<file path="config.mk">
export PLATFORM = ihp-sg13g2
export DESIGN_NAME = sum_block_accum
export DESIGN_NICKNAME = d
export VERILOG_FILES = /design/src/rtl/sum_block_accum.sv
export SDC_FILE = /design/constraint.sdc
export NUM_CORES = 1
export LEC_CHECK = 0
export BUFFER_PORTS_ARGS = -buffer_cell sg13g2_buf_4
export CORE_AREA = 35 35 119 122
export CTS_CLUSTER_DIAMETER = 30
export DETAILED_ROUTE_END_ITERATION = 10
export DIE_AREA = 0 0 154 157
export PLACE_DENSITY = 0.7
export SLEW_MARGIN = 20
export SYNTH_ARGS = -nofsm -noshare
export SYNTH_HDL_FRONTEND = slang
export SYNTH_SLANG_ARGS = --single-unit
</file>
<file path="constraint.sdc">
create_clock -name clk -period 1.4 [get_ports clk]
set_clock_uncertainty 0.15 [all_clocks]
set_input_delay 0.14 -clock clk [delete_from_list [all_inputs] [get_ports clk]]
set_output_delay 0.14 -clock clk [all_outputs]
set_load 0.02 [all_outputs]
</file>
<file path="src/rtl/sum_block_accum.sv">
// Accumulates COUNT consecutive adder sums into one block total and holds it on a
// valid/ready output until it is taken. Define ACC_SAT_EN for saturating accumulation.
module sum_block_accum #(
   parameter int IN_W  = 5,
   parameter int ACC_W = 8,
   parameter int COUNT = 4
) (
   input  logic             clk,
   input  logic             rst,
   input  logic             in_valid,
   output logic             in_ready,
   input  logic [IN_W-1:0]  in_data,
   output logic             out_valid,
   input  logic             out_ready,
   output logic [ACC_W-1:0] out_data,
   output logic             out_ovf
);

   typedef enum logic {
      ACC  = 1'b0,
      DONE = 1'b1
   } state_t;

   localparam logic [7:0] LAST_CNT = 8'(COUNT - 1);

   state_t           state;
   state_t           state_nxt;
   logic [ACC_W-1:0] acc;
   logic [ACC_W-1:0] acc_nxt;
   logic [7:0]       cnt;
   logic             ovf;
   logic             carry;
   logic [ACC_W:0]   sum_ext;
   logic             accept;
   logic             transfer;
   logic             last;

   // One extra bit holds the carry out of the accumulator.
   assign sum_ext = {1'b0, acc} + (ACC_W+1)'(in_data);
   assign carry   = sum_ext[ACC_W];

`ifdef ACC_SAT_EN
   assign acc_nxt = carry ? {ACC_W{1'b1}} : sum_ext[ACC_W-1:0];
`else
   assign acc_nxt = sum_ext[ACC_W-1:0];
`endif

   assign accept   = in_valid & in_ready;
   assign transfer = out_valid & out_ready;
   assign last     = (cnt == LAST_CNT);

   always_ff @(posedge clk) begin
      if (rst) state <= ACC;
      else     state <= state_nxt;
   end

   // NOTE: every output of this block is given a default first, so no path leaves one unassigned and no latch is inferred.
   always_comb begin
      state_nxt = state;
      in_ready  = 1'b0;
      out_valid = 1'b0;
      case (state)
         ACC: begin
            in_ready = 1'b1;
            if (accept && last) state_nxt = DONE;
         end
         DONE: begin
            out_valid = 1'b1;
            if (out_ready) state_nxt = ACC;
         end
         default: state_nxt = ACC;
      endcase
   end

   always_ff @(posedge clk) begin
      if (rst) begin
         acc      <= '0;
         cnt      <= '0;
         ovf      <= 1'b0;
         out_data <= '0;
         out_ovf  <= 1'b0;
      end else if (transfer) begin
         acc <= '0;
         cnt <= '0;
         ovf <= 1'b0;
      end else if (accept) begin
         acc <= acc_nxt;
         cnt <= cnt + 8'd1;
         ovf <= ovf | carry;
         if (last) begin
            out_data <= acc_nxt;
            out_ovf  <= ovf | carry;
         end
      end
   end

endmodule
</file>
Yosys cells after proc, flatten, opt, wreduce, memory -nomap -nowiden:

Index checks and enable logic that the tools add are counted.

* $add $sub $neg: 2
* mux-type cells: 5
* $lt $le $gt $ge: 0
* div/mod/pow operators: 0
* reductions and logical operators: 3
* eq/ne operators: 1
* bitwise operators: 5
* shift-type cells: 0
* multipliers: 0

Operators with widths (number)
* adder 8 x 5 -> 9 bit: 1
* adder 8 x 1 -> 8 bit, second input constant: 1
* equality test 8 x 2 -> 1 bit, second input constant: 1
* two-way mux 1 bit: 4
* AND reduction 3 bit: 1
* AND 1 bit: 2
* NOT 1 bit: 2
* one-hot mux 1 bit (2 select lines): 1
* OR reduction 2 bit: 1
* logical AND 1 bit: 1
* bitwise OR 1 bit: 1

* word-level logic and storage cells: 22
* output and inout bits: 11
* memories kept: 0
* latch bits: 0
* memory bits (read-only): 0
* memory bits (writable): 0
* register bits after elaboration: 27

Depth between registers and ports, before layout:

Gate-level depths: netlist of run 1.

* depth in word-level cells: 5
* depth in mapped cells: 7
* gate-level depth less buffers: 6

Least setup slack after synthesis of run 1:

OpenSTA, ideal clock, no wires.

* kind: register -> register
* from: register acc[0]
* to: register out_data[7]
* data arrival time: 1.071 ns
* slack: 0.056 ns
* buffers on the path: 0
* required time: 1.127 ns
* stages on the path, launching flop included: 7
* period minus slack after synthesis: 1.344 ns
* path through: dfrbpq_1 -> a22oi_1 -> o21ai_1 -> a221oi_1 -> nor4_2 -> xnor2_1 -> a21oi_1

* cells in the longest elaborated chain, start to end: 1

Ends and longest elaborated chain
* from (decl): RTL line 28 `logic [ACC_W-1:0] acc;`
* from (signal assigned): RTL line 87 `acc <= acc_nxt;`
* adder 8 x 5 -> 9 bit: RTL line 39 `assign sum_ext = {1'b0, acc} + (ACC_W+1)'(in_data);`
* to (signal assigned): RTL line 91 `out_data <= acc_nxt;`
* to (decl): RTL line 15 `output logic [ACC_W-1:0] out_data,`

No other way between the ends.
A chain may end at the register's enable or synchronous reset.

Worst setup path after layout of run 1:

* from: register acc[1]
* to: register acc[7]

* cells in the longest elaborated chain, start to end: 1

Ends and longest elaborated chain (RTL line)
* adder 8 x 5 -> 9 bit: 39

No other way between the ends.

==> results of run 1 <==
worst reg2reg max path, stage by stage (launching register included):
cell and delay, ps:
dfrbpq_1 200, a22oi_1 80, o21ai_1 130, a221oi_1 110
buf_1 150, nor3_1 210, xnor2_1 140, nor2_1 50
cell families (layout without fill, tap and decap cells):
| kind of cell | Yosys count | after routing |
|---|---|---|
| buf+inv | 11 | 52 |
| xor+xnor | 23 | 23 |
| other cells | 1 | 27 |
| mux | 1 | 1 |
| simple gates | 76 | 76 |
| compound gates | 29 | 29 |
| flops | 27 | 27 |
Yosys cell counts, drive strengths merged, types with 2 or more instances:
library cell / instances / area (sq um)
a21o: 3 / 38.1
a21oi: 12 / 109
a221oi: 2 / 29.0
and3: 4 / 50.8
buf: 5 / 43.5
dfrbpq: 27 / 1320
inv: 6 / 34.5
nand2: 16 / 116
nand3: 6 / 54.4
nand4: 2 / 21.8
nor2: 27 / 196
nor2b: 2 / 18.1
nor3: 7 / 63.5
nor4: 7 / 87.1
o21ai: 11 / 99.8
or2: 2 / 20.0
xnor2: 15 / 218
xor2: 8 / 116
path summary, 6_finish.rpt:
kind | from | to | slack, ps
max | acc[1] | acc[7] | 60
min | in_data[0] | acc[0] | 40
max reg2reg | acc[1] | acc[7] | 60
min reg2reg | out_data[5] | out_data[5] | 150
power breakdown:
part	switching (uW)	internal [uW]
combinational	95.8	74.6
clock	161	134
sequential	16.5	1070
stage by stage:
stage | util [%] | setup WS, ps | area (sq um) | total power [uW]
final | 48.9 | 63.2 | 3400 | 1560
after global routing | 48.9 | -16.2 | 3400 | 1620
after CTS | 48.6 | 36.2 | 3370 | 1570
after detailed placement | 47.0 | 46.7 | 3260 | 1270
after global placement | 47.0 | 65.2 | 3260 | 1270
after floorplan | - | 55.9 | 2900 | 1210
repair_timing:
item / CTS / global route
hold buffers: 2 / 0
resized for setup: 0 / 5
setup buffers: 0 / 1
setup endpoints to repair: 0 / 11
endpoints found under the hold margin: 1 / 0
routing by layer:
metal | share of wire (%) | global-route usage, %
Metal5 | 0 | 0
Metal3 | 50 | 4.89
Metal4 | 0.75 | 0
Metal2 | 50 | 6.09
layout make-up:
class | instances | area (sq um) | area share, %
clock buffers | 5 | 72.6 | 2.14
clock inverters | 1 | 5.44 | 0.160
inverters | 6 | 34.5 | 1.01
multi-input cells | 129 | 1320 | 38.8
flip-flops and latches | 27 | 1320 | 39.0
tie cells | 27 | 196 | 5.77
repair buffers | 40 | 448 | 13.2
flip-flops by register name, indices dropped and copies added (netlist names):
| register | flops |
|---|---|
| state | 1 |
| acc | 8 |
| ovf | 1 |
| cnt | 8 |
| out_data | 8 |
| out_ovf | 1 |
==> flow_summary.json, run 1 <==
{
  "setup_viol": 0,
  "vias": 1245,
  "synth-simple-area-share_pct": 24.5,
  "root_buffer": "buf_4",
  "area_delta_synth_final_pct": 25.4,
  "metal2Wirelength_microns": 2240,
  "grt.total_usage_pct": 2.72,
  "clockBufferDepth": 2,
  "finalMaxSlewViolations": 0,
  "hold_viol_final": 0,
  "ys_warn_count": 1,
  "syn-cell-area_sq_um": 2710,
  "design.die.area_sq_um": 24200,
  "post-route-period-util_pct": 95.5,
  "fillers": 416,
  "tns_ps": 0,
  "grt_pass1_wl_microns": 7550,
  "wire_per_inst_microns": 19.2,
  "clock_sinks": 27,
  "antenna_found_initial": 0,
  "hold_class": "in2reg",
  "antenna_left": 0,
  "clkLatencyLatePin_ps": 190,
  "endpoint_kind": "flop",
  "nets": 245,
  "diodes": 0,
  "crit_arrival_ps": 1260,
  "worst_slew_pin_slew_ps": 297,
  "cts_buffers": 5,
  "power.density_nw_per_um2": 458,
  "fanout_violations": 0,
  "ir_drop_v": 0.00841,
  "cp_num_buf_inv": 1,
  "synth_compound_area_share_pct": 10.6,
  "max_clock_freq_mhz": 748,
  "wl_microns": 4520,
  "max_stage_delay_ps": 210,
  "drive_above_1_share_pct": 13.6,
  "clk_pin_slew_ps": 50,
  "grt_max_degree": 9,
  "synth_mux_area_share_pct": 0.669,
  "cp-start-kind": "flop",
  "critPathKind": "reg2reg",
  "final_cell_mix": "27 x nor2_1, 27 x tiehi, 26 x dfrbpq_1",
  "drt-pass1-iter-count": 4,
  "initial_utilization_pct": 39.0,
  "row_count": 22,
  "hold_ws_ps": 42.0,
  "fp.coreArea_sq_um": 6950,
  "gp_congestion": 0.479,
  "num_io_pins": 20,
  "worstPathMaxFanout": 6,
  "maxCapViolCount": 0,
  "cpLargestDelayFamily": "compound AO/OA/AOI/OAI gates",
  "taps": 0,
  "dpl.cell_count": 226,
  "leakage_uw": 0.234,
  "grt_setup_unrepaired": "yes",
  "fp.dieH_microns": 157,
  "postSynthAreaPerCell_sq_um": 16.1,
  "syn_inst": 168,
  "cts_tree": "done",
  "avgViaCountPerCell": 5.30,
  "instances_no_fill": 235,
  "worst-path-stages": 7,
  "cpMaxStageDelayCell": "nor3_1",
  "fin_crit_ps": 1340,
  "grt_pass1_vias": 1345,
  "crit_chain": "a22oi_1 -> o21ai_1 -> a221oi_1 -> buf_1 -> nor3_1 -> xnor2_1 -> nor2_1",
  "worstRegToRegCells": 7,
  "critPathRequiredTime_ps": 1330,
  "ys_ff_latch": 27,
  "whs_path_depth": 4,
  "synth-xor-area-share_pct": 12.3,
  "ys.flop_type": "dfrbpq_1",
  "relSlewSlack_pct": 88.1,
  "dp_hpwl_microns": 3650,
  "ys_types": 28,
  "grt-ovfl-total": 0,
  "drt_iter0_markers": 50,
  "synth-seq-area-share_pct": 48.8,
  "port_buffers": 19,
  "synth_comb_area_leader": "simple AND/OR/NAND/NOR gates",
  "htreeDepth": 2,
  "metal3WireLength_microns": 2240,
  "wl_metal4_microns": 34,
  "status": "completed",
  "drc": 0,
  "fp.dieW_microns": 154
}
Note: power is estimated with default switching activity, not from simulation.
==> run 2, diff against run 1 <==
- CORE_AREA: 35 35 119 122 -> 35 35 129 113
- DIE_AREA: 0 0 154 157 -> 0 0 164 148
- clock period: 1.4 -> 1.2 ns (I/O delays scaled with it)
==> run 2 against run 1 <==
Against the previous run:
- the flow now finishes with violations (setup timing)
- first-iteration DRC count is 50% lower
- clock power rose by 27%
- largest cell class is now multi-input gates
- hold slack gained 58 ps
- sequential share of layout area is 3.1 points lower
- maximum frequency down 0.94%
- sequential power grew 17%
- global-route usage increased by 0.31 points
- power rose by 23%
==> flow_summary.json, run 2 (synthesis results as in run 1) <==
{
  "power.density_nw_per_um2": 516,
  "design.die.area_sq_um": 24300,
  "final_cell_mix": "37 x buf_1, 27 x tiehi, 27 x buf_4",
  "timing.rr.start": "acc[0]",
  "finalMaxSlewViolations": 0,
  "vias": 1351,
  "grt_max_degree": 9,
  "htreeDepth": 2,
  "diodes": 0,
  "fp.coreArea_sq_um": 6720,
  "critPathRequiredTime_ps": 1130,
  "taps": 0,
  "row_count": 19,
  "fp.dieW_microns": 164,
  "grt.total_usage_pct": 3.03,
  "ir_drop_v": 0.00363,
  "nets": 268,
  "worst_slew_pin_slew_ps": 209,
  "port_buffers": 19,
  "antenna_left": 0,
  "max_clock_freq_mhz": 741,
  "setup_viol": 12,
  "hold_class": "in2reg",
  "fin_crit_ps": 1350,
  "fanout_violations": 0,
  "endpoint": "out_data[7]",
  "max_stage_delay_ps": 190,
  "grt-ovfl-total": 0,
  "cpLargestDelayFamily": "compound AO/OA/AOI/OAI gates",
  "fp.dieH_microns": 148,
  "wire_per_inst_microns": 20.6,
  "largestRegisters": "acc: 8 flops, cnt: 8 flops, out_data: 8 flops",
  "area_delta_synth_final_pct": 36.5,
  "cpMaxStageDelayCell": "dfrbpq_2",
  "cts_buffers": 5,
  "drc": 0,
  "layout_commonest_cell": "buf_1",
  "antenna_found_initial": 0,
  "cts_tree": "done",
  "leakage_uw": 0.206,
  "place_ws_ps": -125,
  "status": "complete, but fails checks",
  "timing.rr.end": "out_data[7]",
  "root_buffer": "buf_4",
  "clock_sinks": 27,
  "cp-start-kind": "flop",
  "wl_microns": 5340,
  "drt-pass1-iter-count": 3,
  "clockBufferDepth": 2,
  "worstPathMaxFanout": 6,
  "violations": "setup timing",
  "drt_iter0_markers": 25,
  "fin_ws_ps": -149,
  "final_util_pct": 55.1,
  "initial_utilization_pct": 40.3,
  "maxCapViolCount": 0,
  "hold_ws_ps": 100,
  "clkLatencyLatePin_ps": 200,
  "worst-path-stages": 7,
  "post-route-period-util_pct": 112,
  "grt_pass1_vias": 1415,
  "clk_pin_slew_ps": 50,
  "num_io_pins": 20,
  "dp_hpwl_microns": 4190,
  "tns_ps": -1370,
  "endpoint_kind": "flop",
  "drive_above_1_share_pct": 20.8,
  "avgViaCountPerCell": 5.20,
  "hold_viol_final": 0,
  "startpoint": "acc[0]",
  "rrSetupSlack_ps": -150,
  "crit_arrival_ps": 1280,
  "cp_num_buf_inv": 1,
  "crit_chain": "a22oi_1 -> o21ai_1 -> a221oi_1 -> buf_4 -> nor4_2 -> xnor2_1 -> a21oi_1",
  "worstRegToRegCells": 7,
  "gp_congestion": 0.492,
  "grt_setup_unrepaired": "yes",
  "p_total_uw": 1910,
  "relSlewSlack_pct": 91.7,
  "critPathKind": "reg2reg",
  "grt_pass1_wl_microns": 8390
}
==> run 2: changes by cell type in the layout (fill, tap and decap cells not counted), moves of 3 or more <==
cell / delta
a21oi_2: +4
a21oi_1: -4
nor3_2: +3
nor3_1: -3
buf_4: +3
buf_1: +19
==> run 2: how the worst min path moves through the flow <==
| stage | from | endpoint | cells past startpoint |
|---|---|---|---|
| after global routing | in_data[0] | acc[0] | 5 |
| after CTS | out_ready | state | 3 |
| after detailed placement | rst | out_data[2] | 2 |
| final | in_data[0] | acc[0] | 5 |
| after floorplan | out_ready | state | 2 |
| after global placement | rst | out_data[1] | 2 |
==> run 2: cell type report <==
| cell class | instances | area, sq um |
|---|---|---|
| fill | 389 | 3020 |
| multi-input combinational | 129 | 1390 |
| sequential | 27 | 1330 |
| timing repair buffer | 63 | 657 |
| tie | 27 | 196 |
| clock buffer | 7 | 87.1 |
| inverter | 6 | 34.5 |
| clock inverter | 1 | 5.44 |
==> run 2: what timing repair did <==
item,CTS,global route
hold buffers,1,1
endpoints found under the hold margin,3,1
cloned,0,0
pin swaps,12,16
setup endpoints to repair,10,18
setup buffers,2,5
resized for setup,6,13
==> run 2: metrics by stage <==
step	instance area, sq um	cells
2_1_floorplan	2910	194
3_3_place_gp	3430	243
3_5_place_dp	3430	243
4_1_cts	3570	254
5_1_grt	3700	260
6_report	3700	260
==> run 2: tightest hold or removal path, delay by kind of cell <==
| kind | cells | cell delay, ps |
|---|---|---|
| xor gates and xnor gates | 1 | 70 |
| buffers and inverters | 2 | 140 |
| and+or+nand+nor | 2 | 80 |
==> run 2: routing by layer <==
layer / part of all wire [%] / wire (microns) / track usage [%] / vias up
Metal1: - / - / - / 752
Metal2: 49 / 2610 / 6.31 / 587
Metal3: 50 / 2690 / 5.81 / 12
Metal4: 0.79 / 42 / 0 / 0
Metal5: 0 / 0 / 0 / -
==> run 2: report_power, final <==
group,switching [uW],internal [uW]
Sequential,14.3,1250
Combinational,145,120
Clock,199,176
Total,358,1550
==> run 3, diff against run 2 <==
- CORE_AREA: 35 35 129 113 -> 20 20 114 98
- DIE_AREA: 0 0 164 148 -> 0 0 134 118
==> run 3 against run 2 <==
Against the previous run:
- largest power group unchanged
- non-clock buffer count rose by 6
- the run still ends with setup timing unresolved
- sequential cell count unchanged
- maximum frequency rose by 0.90%
- combinational power increased by 4%
- largest cell class unchanged
==> flow_summary.json, run 3 (synthesis results as in run 1) <==
{
  "fp.coreArea_sq_um": 6720,
  "clk_pin_slew_ps": 50,
  "fin_ws_ps": -137,
  "ir_drop_v": 0.00409,
  "setup_viol": 12,
  "relSlewSlack_pct": 92.5,
  "max_stage_delay_ps": 200,
  "critPathKind": "reg2reg",
  "status": "complete, but fails checks",
  "worst_hold_startpoint": "rst",
  "rrSetupSlack_ps": -140,
  "grt_util_metal2_pct": 11.5,
  "taps": 0,
  "avgViaCountPerCell": 5.27,
  "worstRegToRegCells": 8,
  "clock_sinks": 27,
  "nets": 274,
  "largestRegisters": "acc: 8 flops, cnt: 8 flops, out_data: 8 flops",
  "antenna_found_initial": 0,
  "holdPathEnd": "out_data[3]",
  "initial_utilization_pct": 40.3,
  "power.density_nw_per_um2": 514,
  "grt_setup_unrepaired": "yes",
  "fp.dieH_microns": 118,
  "drt_iter0_markers": 73,
  "grt_max_degree": 9,
  "timing.rr.end": "acc[4]",
  "htreeDepth": 2,
  "grt.total_usage_pct": 4.71,
  "cp_num_buf_inv": 2,
  "fp.dieW_microns": 134,
  "drc": 0,
  "crit_arrival_ps": 1260,
  "clkLatencyLatePin_ps": 200,
  "root_buffer": "buf_4",
  "critPathRequiredTime_ps": 1130,
  "final_cell_mix": "40 x buf_1, 27 x tiehi, 27 x buf_4",
  "grt_pass1_wl_microns": 8380,
  "grt_busiest_layer": "Metal2",
  "antenna_left": 0,
  "metal3_usage_pct": 7.75,
  "wire_per_inst_microns": 19.3,
  "hold_viol_final": 0,
  "diodes": 0,
  "worst_slew_pin_slew_ps": 187,
  "grt-ovfl-total": 0,
  "timing.rr.start": "acc[1]",
  "cpMaxStageDelayCell": "dfrbpq_2",
  "max_clock_freq_mhz": 748,
  "finalMaxSlewViolations": 0,
  "layout_commonest_cell": "buf_1",
  "area_delta_synth_final_pct": 37.6,
  "dp_hpwl_microns": 3870,
  "gp_congestion": 0.480,
  "post-route-period-util_pct": 111,
  "row_count": 19,
  "whs_path_depth": 4,
  "use_metal4_pct": 0,
  "cts_tree": "done",
  "cts_buffers": 5,
  "multiInputGateArea_sq_um": 1390,
  "startpoint": "acc[1]",
  "drt-pass1-iter-count": 4,
  "port_buffers": 19,
  "clockBufferDepth": 2,
  "design.die.area_sq_um": 15800,
  "leakage_uw": 0.207,
  "maxCapViolCount": 0,
  "num_io_pins": 20,
  "fillers": 379,
  "cp-start-kind": "flop",
  "endpoint_kind": "flop",
  "hold_class": "in2reg",
  "fin_crit_ps": 1340,
  "violations": "setup timing",
  "cpLargestDelayFamily": "compound AO/OA/AOI/OAI gates",
  "seq_area_sq_um": 1330,
  "drive_above_1_share_pct": 22.6,
  "worstPathMaxFanout": 4,
  "vias": 1402,
  "crit_chain": "a22oi_1 -> o21ai_1 -> buf_2 -> a21oi_2 -> buf_2 -> o21ai_1 -> a21o_1 -> a21oi_1",
  "fanout_violations": 0,
  "wl_microns": 5130,
  "tns_ps": -929,
  "final_util_pct": 55.5,
  "grt_pass1_vias": 1432
}
## run 3: metrics by stage
step                      cell area (sq um)  hold WS (ps)  total power, uW  setup WS, ps  cells
after CTS                              3620          30.7             1890          -107    260
final                                  3730          44.0             1920          -137    266
after detailed placement               3450           144             1520          -129    247
after global routing                   3730          37.5             1990          -205    266
after floorplan                        2910           110             1410          -128    194
after global placement                 3450           137             1510          -105    247
## run 3: tightest hold or removal path: stages
cell     delay, ps
buf_4           90
inv_2           70
o21ai_1         50
a21oi_1         30
## run 3: final cells by class
cell class	instances	share of cell area, %
inverter	6	0.925
clock buffer	7	2.34
clock inverter	1	0.146
timing repair buffer	69	18.3
multi-input combinational	129	37.3
tie	27	5.26
sequential	27	35.7
## run 3: routing by layer
metal	share of wire (%)	vias to the layer above	wire length, microns
Metal5	0	-	0
Metal2	53	625	2730
Metal3	45	16	2320
Metal1	-	761	-
Metal4	1.5	0	78
## run 3: power breakdown
part / internal, uW / switching (uW)
logic: 130 / 146
clock network: 175 / 193
registers: 1260 / 16.8
## run 3: timing repair
action / in CTS / in global routing
setup buffers: 4 / 17
hold buffers: 1 / 0
hold endpoints to repair: 1 / 0
resized for setup: 6 / 18
setup endpoints to repair: 12 / 19
pin swaps: 5 / 20
## run 3: worst max path at each step
stage | end | depth (start not counted)
global route | acc[4] | 8
finish | acc[4] | 8
global placement | acc[4] | 9
detailed placement | acc[4] | 9
CTS | acc[4] | 8
floorplan | out_data[7] | 6
